--- config.mk ---
export PLATFORM = ihp-sg13g2
export DESIGN_NAME = dilated_tap_packer
export DESIGN_NICKNAME = d
export VERILOG_FILES = /design/src/rtl/dilated_tap_packer_pkg.sv /design/src/rtl/dilated_tap_packer_ring.sv /design/src/rtl/dilated_tap_packer.sv
export SDC_FILE = /design/constraint.sdc
export NUM_CORES = 1
export LEC_CHECK = 0
export ABC_AREA = 1
export BUFFER_PORTS_ARGS = -buffer_cell sg13g2_buf_2
export CAP_MARGIN = 25
export CORE_MARGIN = 22
export CORE_UTILIZATION = 60
export CTS_CLUSTER_DIAMETER = 100
export DETAILED_ROUTE_END_ITERATION = 12
export GPL_TIMING_DRIVEN = 0
export PLACE_DENSITY_LB_ADDON = 0.2
export SLEW_MARGIN = 15
export SYNTH_ARGS = -nofsm -noshare
export SYNTH_HDL_FRONTEND = slang
export SYNTH_HIERARCHICAL = 1
export SYNTH_SLANG_ARGS = --single-unit
--- constraint.sdc ---
create_clock -name clk -period 11.6 [get_ports clk]
set_input_delay 0 -clock clk [delete_from_list [all_inputs] [get_ports clk]]
set_output_delay 0 -clock clk [all_outputs]
set_load 0.01 [all_outputs]
--- src/rtl/dilated_tap_packer_pkg.sv ---
// Shared types and helpers for the dilated tap packer and its dot-product consumer.
package dilated_tap_packer_pkg;

    typedef enum logic [1:0] {
        IDLE,
        GATHER,
        PRESENT
    } state_e;

    // Number of samples the ring must hold to reach the oldest dilated tap.
    function automatic int ring_depth(input int d, input int dil);
        return (d - 1) * dil + 1;
    endfunction

    // LSB of tap j in a packed vector; tap 0 (newest) sits in the top slice.
    function automatic int tap_lsb(input int d, input int w, input int j);
        return w * (d - j - 1);
    endfunction

endpackage

--- src/rtl/dilated_tap_packer_ring.sv ---
// Activation history ring: register array with combinational read, write pointer and fill count.
module tap_ring_buffer #(
    parameter int W  = 16,
    parameter int L  = 16,
    parameter int AW = (L > 1) ? $clog2(L) : 1,
    parameter int FW = $clog2(L + 1)
) (
    input  logic          clk,
    input  logic          rst,
    input  logic          wr_en_i,
    input  logic [W-1:0]  wr_data_i,
    input  logic          adv_i,
    input  logic [AW-1:0] rd_addr_i,
    output logic [W-1:0]  rd_data_o,
    output logic [AW-1:0] wp_o,
    output logic [FW-1:0] fill_o
);

    logic [W-1:0]  mem_q [L];
    logic [AW-1:0] wp_q;
    logic [FW-1:0] fill_q;

    // Contents are deliberately left unreset; stale entries are masked by the fill count.
    always_ff @(posedge clk) begin
        if (wr_en_i) begin
            mem_q[wp_q] <= wr_data_i;
        end
    end

    always_ff @(posedge clk or posedge rst) begin
        if (rst) begin
            wp_q   <= '0;
            fill_q <= '0;
        end else begin
            if (wr_en_i && (fill_q != FW'(L))) begin
                fill_q <= fill_q + 1'b1;
            end
            if (adv_i) begin
                wp_q <= (wp_q == AW'(L - 1)) ? '0 : wp_q + 1'b1;
            end
        end
    end

    assign rd_data_o = mem_q[rd_addr_i];
    assign wp_o      = wp_q;
    assign fill_o    = fill_q;

endmodule

--- src/rtl/dilated_tap_packer.sv ---
// Gathers D dilated causal taps per accepted sample and presents them to the dot-product engine.
module dilated_tap_packer
    import dilated_tap_packer_pkg::*;
#(
    parameter int W   = 16,
    parameter int D   = 16,
    parameter int DIL = 1
) (
    input  logic           clk,
    input  logic           rst,
    input  logic [W-1:0]   in_sample_i,
    input  logic           in_v_i,
    output logic           in_ready_o,
    output logic [D*W-1:0] packed_a_o,
    output logic           packed_v_o,
    output logic           dp_start_o,
    input  logic           dp_done_i
);

    localparam int L  = ring_depth(D, DIL);
    localparam int AW = (L > 1) ? $clog2(L) : 1;
    localparam int FW = $clog2(L + 1);
    localparam int JW = (D > 1) ? $clog2(D) : 1;
    localparam int CW = AW + 1;

    state_e         state_q;
    logic [JW-1:0]  j_q;
    logic           in_ready_q;
    logic           packed_v_q;
    logic           dp_start_q;
    logic [D*W-1:0] packed_a_q;
    logic [D*W-1:0] stage_q;
    logic [D*W-1:0] stage_d;

    logic           wr_en;
    logic           adv;
    logic [AW-1:0]  wp;
    logic [FW-1:0]  fill;
    logic [AW-1:0]  rd_addr;
    logic [W-1:0]   rd_data;
    logic [CW-1:0]  off;
    logic [CW-1:0]  wp_ext;
    logic [CW-1:0]  addr_wide;
    logic [W-1:0]   tap;

    // The first PRESENT cycle is skipped so a stale out_v from the previous job is not taken as done.
    assign wr_en = (state_q == IDLE) && in_v_i;
    assign adv   = (state_q == PRESENT) && !dp_start_q && dp_done_i;

    tap_ring_buffer #(
        .W (W),
        .L (L)
    ) u_ring (
        .clk       (clk),
        .rst       (rst),
        .wr_en_i   (wr_en),
        .wr_data_i (in_sample_i),
        .adv_i     (adv),
        .rd_addr_i (rd_addr),
        .rd_data_o (rd_data),
        .wp_o      (wp),
        .fill_o    (fill)
    );

    // Offset never exceeds L-1, so one conditional add of L performs the modulo.
    always_comb begin
        off       = CW'(int'(j_q) * DIL);
        wp_ext    = {1'b0, wp};
        addr_wide = (wp_ext >= off) ? (wp_ext - off) : (wp_ext + CW'(L) - off);
        rd_addr   = addr_wide[AW-1:0];
        tap       = (32'(fill) > 32'(off)) ? rd_data : '0;
        stage_d   = stage_q;
        stage_d[tap_lsb(D, W, int'(j_q)) +: W] = tap;
    end

    always_ff @(posedge clk or posedge rst) begin
        if (rst) begin
            state_q    <= IDLE;
            j_q        <= '0;
            in_ready_q <= 1'b1;
            packed_v_q <= 1'b0;
            dp_start_q <= 1'b0;
            packed_a_q <= '0;
            stage_q    <= '0;
        end else begin
            case (state_q)
                IDLE: begin
                    if (in_v_i) begin
                        in_ready_q <= 1'b0;
                        j_q        <= '0;
                        state_q    <= GATHER;
                    end
                end
                GATHER: begin
                    stage_q <= stage_d;
                    if (j_q == JW'(D - 1)) begin
                        packed_a_q <= stage_d;
                        packed_v_q <= 1'b1;
                        dp_start_q <= 1'b1;
                        j_q        <= '0;
                        state_q    <= PRESENT;
                    end else begin
                        j_q <= j_q + 1'b1;
                    end
                end
                PRESENT: begin
                    dp_start_q <= 1'b0;
                    if (adv) begin
                        packed_v_q <= 1'b0;
                        in_ready_q <= 1'b1;
                        state_q    <= IDLE;
                    end
                end
                default: begin
                    state_q <= IDLE;
                end
            endcase
        end
    end

    assign in_ready_o = in_ready_q;
    assign packed_a_o = packed_a_q;
    assign packed_v_o = packed_v_q;
    assign dp_start_o = dp_start_q;

endmodule

# After elaboration in Yosys (flattened, before gate mapping)
# Memory sizes are Yosys's and may differ from the RTL's.
# Cells that the tools add are included.
# W data, S select, Z words.
# word_totals
regBits	530
latchBits	0
mem_bits_rw	256
mem_bits_ro	0
in_bits	20
memories	1
# mem_list
name	words	width	read_ports	rd_clocked_by_memory_dff	wr	line	rtl
u_ring.mem_q	16	16	1	0	1	dilated_tap_packer_ring.sv:19	logic [W-1:0] mem_q [L];
# op_classes
n_addsub	9
n_mul	0
div_mod_pow	0
order_cmp	2
eq_ne	8
shifts	2
mux	20
bitwise	0
n_reduce_logical	15
# ops
operator	count
$bwmux W256	1
$shift A16 B33 Y256 const A	1
$shiftx A16 B33 Y256	1
$neg A11 Y33	1
$mux W16	1
$mux W4	4
$add A4 B1 Y4 const B	3
$reduce_and A3 Y1	3
$eq A4 B4 Y1 const B	2
$pmux W4 S2	1
$sub A4 B4 Y4	2
$sub A6 B2 Y7 const B	1
$mux W1	6
$mux W2	3
$ne A2 B2 Y1 const B	3
$pmux W1 S2	3
$pmux W2 S3	1
$reduce_and A2 Y1	3
$reduce_bool A2 Y1	3
$sub A5 B4 Y6 const A	1
$add A5 B1 Y5 const B	1
$gt A5 B4 Y1	1
$ne A5 B5 Y1 const B	1
$ge A4 B4 Y1	1
other kinds (5)	8

# Depth between registers and ports, before layout
# An unclocked memory read counts as a cell.
# logic_depth
ltp_word	7
depth_mapped	21
depth_no_buf	18

# Modules after synthesis
# The synthesis kept the hierarchy.
# by_module_without_submodules
mod	n_inst	cells_per_inst	area_each_um2	seq_area_each_um2
dilated_tap_packer	1	3000	47825.8	24739.3
tap_ring_buffer	1	1566	23930.1	12982.0

# Worst setup path after synthesis
# OpenSTA, ideal clock, no wires.
# synth_path
kind	reg2reg
from	register j_q[1]
to	register stage_q[42]
setup_ns	0.121
t_arrival_ns	1.737
required_ns	11.479
path_slack_ns	9.742
stages_incl_launch_ff	20
n_path_buf	5
period_less_slack_ns	1.858
path_cell_list	dfrbpq_1 -> buf_8 -> xnor2_1 -> nor2b_1 -> a21oi_1 -> o21ai_1 -> o21ai_1 -> xnor2_1 -> buf_2 -> inv_2 -> buf_1 -> nand3_1 -> nand3_1 -> nand2_1 -> nand3_1 -> buf_2 -> buf_8 -> nor3_1 -> nor3_1 -> nor2b_1
# synth_between
elab_chain_len	6
word_cells_on_any_way	13
# synth_lines
element	line	rtl
start: declaration	dilated_tap_packer.sv:27	logic [JW-1:0] j_q;
start signal: assignment	dilated_tap_packer.sv:103	j_q <= j_q + 1'b1;
$sub A4 B4 Y4 or $ge A4 B4 Y1 (tied branches)	dilated_tap_packer.sv:69	addr_wide = (wp_ext >= off) ? (wp_ext - off) : (wp_ext + CW'(L) - off);
$mux W4 (*)	dilated_tap_packer.sv:69	
named net addr_wide[3]	dilated_tap_packer.sv:43	logic [CW-1:0] addr_wide;
$mem_v2 Z16 W16 (*)	n/a	
named net rd_data[10]	dilated_tap_packer.sv:40	logic [W-1:0] rd_data;
$mux W16 (*)	dilated_tap_packer.sv:71	tap = (32'(fill) > 32'(off)) ? rd_data : '0;
$shiftx A16 B33 Y256 (*)	dilated_tap_packer.sv:73	stage_d[tap_lsb(D, W, int'(j_q)) +: W] = tap;
$bwmux W256 (*)	dilated_tap_packer.sv:73	
end signal: assignment	dilated_tap_packer.sv:95	stage_q <= stage_d;
end: declaration	dilated_tap_packer.sv:32	logic [D*W-1:0] stage_q;
# Mark *: on every way through the listed nets, which the timed path passes. The rest lies on a longest branch.
# A chain may end at the register's enable or synchronous reset.

# Worst setup path after layout
# layout_path
from	register j_q[3]
to	register stage_q[187]
# The elaborated chain is that of the path after synthesis.

==> out/qor.yml <==
critical_path_required_ns: 11.83
boundaryPins: 279
path_common_cell: "buf_1"
wl_metal3_mm: 80.35
violations: "fanout limit"
multi_input_area_um2: 27350
drt-metal2-wl_mm: 86.87
synthesis.area_um2: 71760
synthDistinctLibCells: 30
path_max_fanout: 8
crit_chain: "buf_1, buf_2, buf_1, buf_1, buf_1, xnor2_1, xnor2_1, buf_2, inv_2, buf_1, buf_1, buf_1, nand3_1, nand2_1, nand3_1, buf_2, buf_8, buf_1, nor3_1, nor3_1, nor2b_1"
gp_congestion: 0.5270
min_path_type: "primary input to flop"
fin_ws_ns: 7.559
drc: 0
avgRoutedWirePerCell_um: 32.46
core_area_um2: 118900
finalCritPeriodShare: 0.3484
ant_nets: 0
cts.sinks: 770
outcome: "complete, but fails checks"
drive_gt1_frac: 0.1576
clk_pin_slew_worst_paths_ns: 0.03
crit_slowest_cell: "buf_1"
yosys_register_bits: 770
hp-start: "in_sample_i[9]"
cp-startpoint: "j_q[3]"
drv_fanout: 1
cts_buffers: 114
htreeDepth: 4
cts_tree: "done"
dr.pass1.iters: 6
n_antenna_cell: 0
via_per_inst: 6.216
yosys_warnings: 4
rows: 91
drtIter0Drc: 2808
slowest_delay_ns: 0.33
antenna_found_initial: 0
clk_latency_ns: 0.36
nets: 5661
slew-limit-headroom: 0.7702
finalHoldViolations: 0
n_tap_cell: 0
final_max_slew_viol_count: 0
seqCellArea_um2: 37720
initial_core_util: 0.6036
crit_path_end_kind: "flop"
die_h_um: 389.8
worst-slew-pin-transition_ns: 0.5763
dr_total_vias: 35150
grt_max_degree: 17
rsz0062_at_grt: "false"
area_growth_pct: 18.86
max_freq_ghz: 0.2474
fin_skew_ns: 0.01130
portBuffers: 278
critPathTopFamily: "buffers and inverters"
post-cts-setup-buffers: 0
first_global_vias: 34310
cts_root_buf: "buf_16"
worstPathArrival_ns: 4.27
clockBufferDepth: 3
track_usage: 0.1532
fp.dieW_um: 389.8
final_cell_mix: "nand2_1, dfrbpq_1, buf_1, inv_1, buf_2"
synth_seq_area_share: 0.5257
min_period_ns: 4.041
setup_viol: 0
fill_cells: 5482
netlist_instances: 4566
metal4_length_mm: 16.09
die_area_um2: 152000
grt_pass1_wl_mm: 267.0
dp_hpwl_mm: 144.5
regToRegStartpoint: "j_q[3]"
path_buf_inv: 13
place_ws_ns: 7.676
drv_cap: 0
overflow: 0
mostFrequentLayoutCell: "nand2_1"
avgSynthCellArea_um2: 15.72
wl_mm: 183.6
worstSetupPathType: "flop to flop"
critPathLaunchType: "flop"
-- metal layers --
| metal | share of wire | track usage | vias up |
|---|---|---|---|
| Metal4 | 0.088 | 0.01868 | 43 |
| Metal3 | 0.44 | 0.2406 | 1646 |
| Metal1 | - | - | 17130 |
| Metal5 | 0.0015 | 0.0002219 | - |
| Metal2 | 0.47 | 0.3675 | 16330 |
-- state kept, by name, indices dropped and copies added (netlist names) --
register / cells
u_ring/wp_o: 4
dp_start_o: 1
packed_v_o: 1
packed_a_o: 256
state_q: 2
in_ready_o: 1
j_q: 4
u_ring/mem_q: 256
stage_q: 240
u_ring/fill_o: 5
-- per-stage QoR --
stage | hold slack (ns) | utilization | cells | setup TNS, ns | cell area [um^2]
5_1_grt | 0.1336 | 0.7174 | 5655 | 0 | 85290
2_1_floorplan | 0.09939 | - | 4821 | 0 | 73610
3_5_place_dp | 0.1866 | 0.6652 | 5505 | 0 | 79080
6_report | 0.2049 | 0.7174 | 5655 | 0 | 85290
3_3_place_gp | 0.1802 | 0.6404 | 5099 | -191.08 | 76130
4_1_cts | 0.1357 | 0.7174 | 5654 | 0 | 85280
-- tightest hold or removal path: stages --
cell and delay (ns):
dlygate4sd3_1 0.36, buf_2 0.09, nand2_1 0.04, o21ai_1 0.04
-- final timing paths --
kind / end / slack [ns] / depth (start not counted)
max: stage_q[187] / 7.56 / 21
min: u_ring/mem_q[10][9] / 0.20 / 4
max reg2reg: stage_q[187] / 7.56 / 21
min reg2reg: u_ring/mem_q[13][15] / 0.29 / 2
max in group asynchronous: packed_a_o[253] / 9.83 / 9
min in group asynchronous: u_ring/wp_o[3] / 0.33 / 3
-- kinds of logic after synthesis --
family,after synthesis,synth area share
other,1,0.0001011
XOR/XNOR,14,0.002832
multiplexers,36,0.009103
AND/OR/NAND/NOR,2564,0.3185
flip-flops,770,0.5257
AO/OA/AOI/OAI,401,0.05075
buffers and inverters,780,0.09300
-- cell usage after synthesis --
cell / count / share of area
a21o_1: 1 / 0.00018
a21oi_1: 73 / 0.0092
and3_1: 2 / 0.00035
buf_1: 135 / 0.014
buf_16: 2 / 0.0013
buf_2: 113 / 0.014
buf_4: 63 / 0.013
buf_8: 59 / 0.019
dfrbpq_1: 770 / 0.53
inv_1: 394 / 0.030
inv_2: 9 / 0.00091
inv_4: 4 / 0.00061
inv_8: 1 / 0.00025
mux2_1: 36 / 0.0091
nand2_1: 882 / 0.089
nand2_2: 13 / 0.0020
nand2b_1: 215 / 0.027
nand3_1: 247 / 0.031
nand3b_1: 6 / 0.0011
nand4_1: 64 / 0.0097
nor2_1: 285 / 0.029
nor2_2: 9 / 0.0014
nor2b_1: 323 / 0.041
nor3_1: 306 / 0.039
nor3_2: 210 / 0.048
nor4_1: 2 / 0.00030
o21ai_1: 327 / 0.041
tiehi: 1 / 0.00010
xnor2_1: 11 / 0.0022
xor2_1: 3 / 0.00061
-- timing repair --
item	in CTS	in global routing
gates resized for setup	0	0
hold buffers	19	0
hold endpoints to repair	109	0
-- layout make-up --
cell class | instances | area share
plain buffers | 372 | 0.05161
clock buffers | 130 | 0.06914
inverters | 408 | 0.02663
multi-input cells | 3015 | 0.3207
flip-flops and latches | 770 | 0.4423
tie cells | 256 | 0.02178
repair buffers | 704 | 0.06784
Power is not shown: default switching activity piles up to over one toggle a cycle in this logic, so the estimate is an artifact.
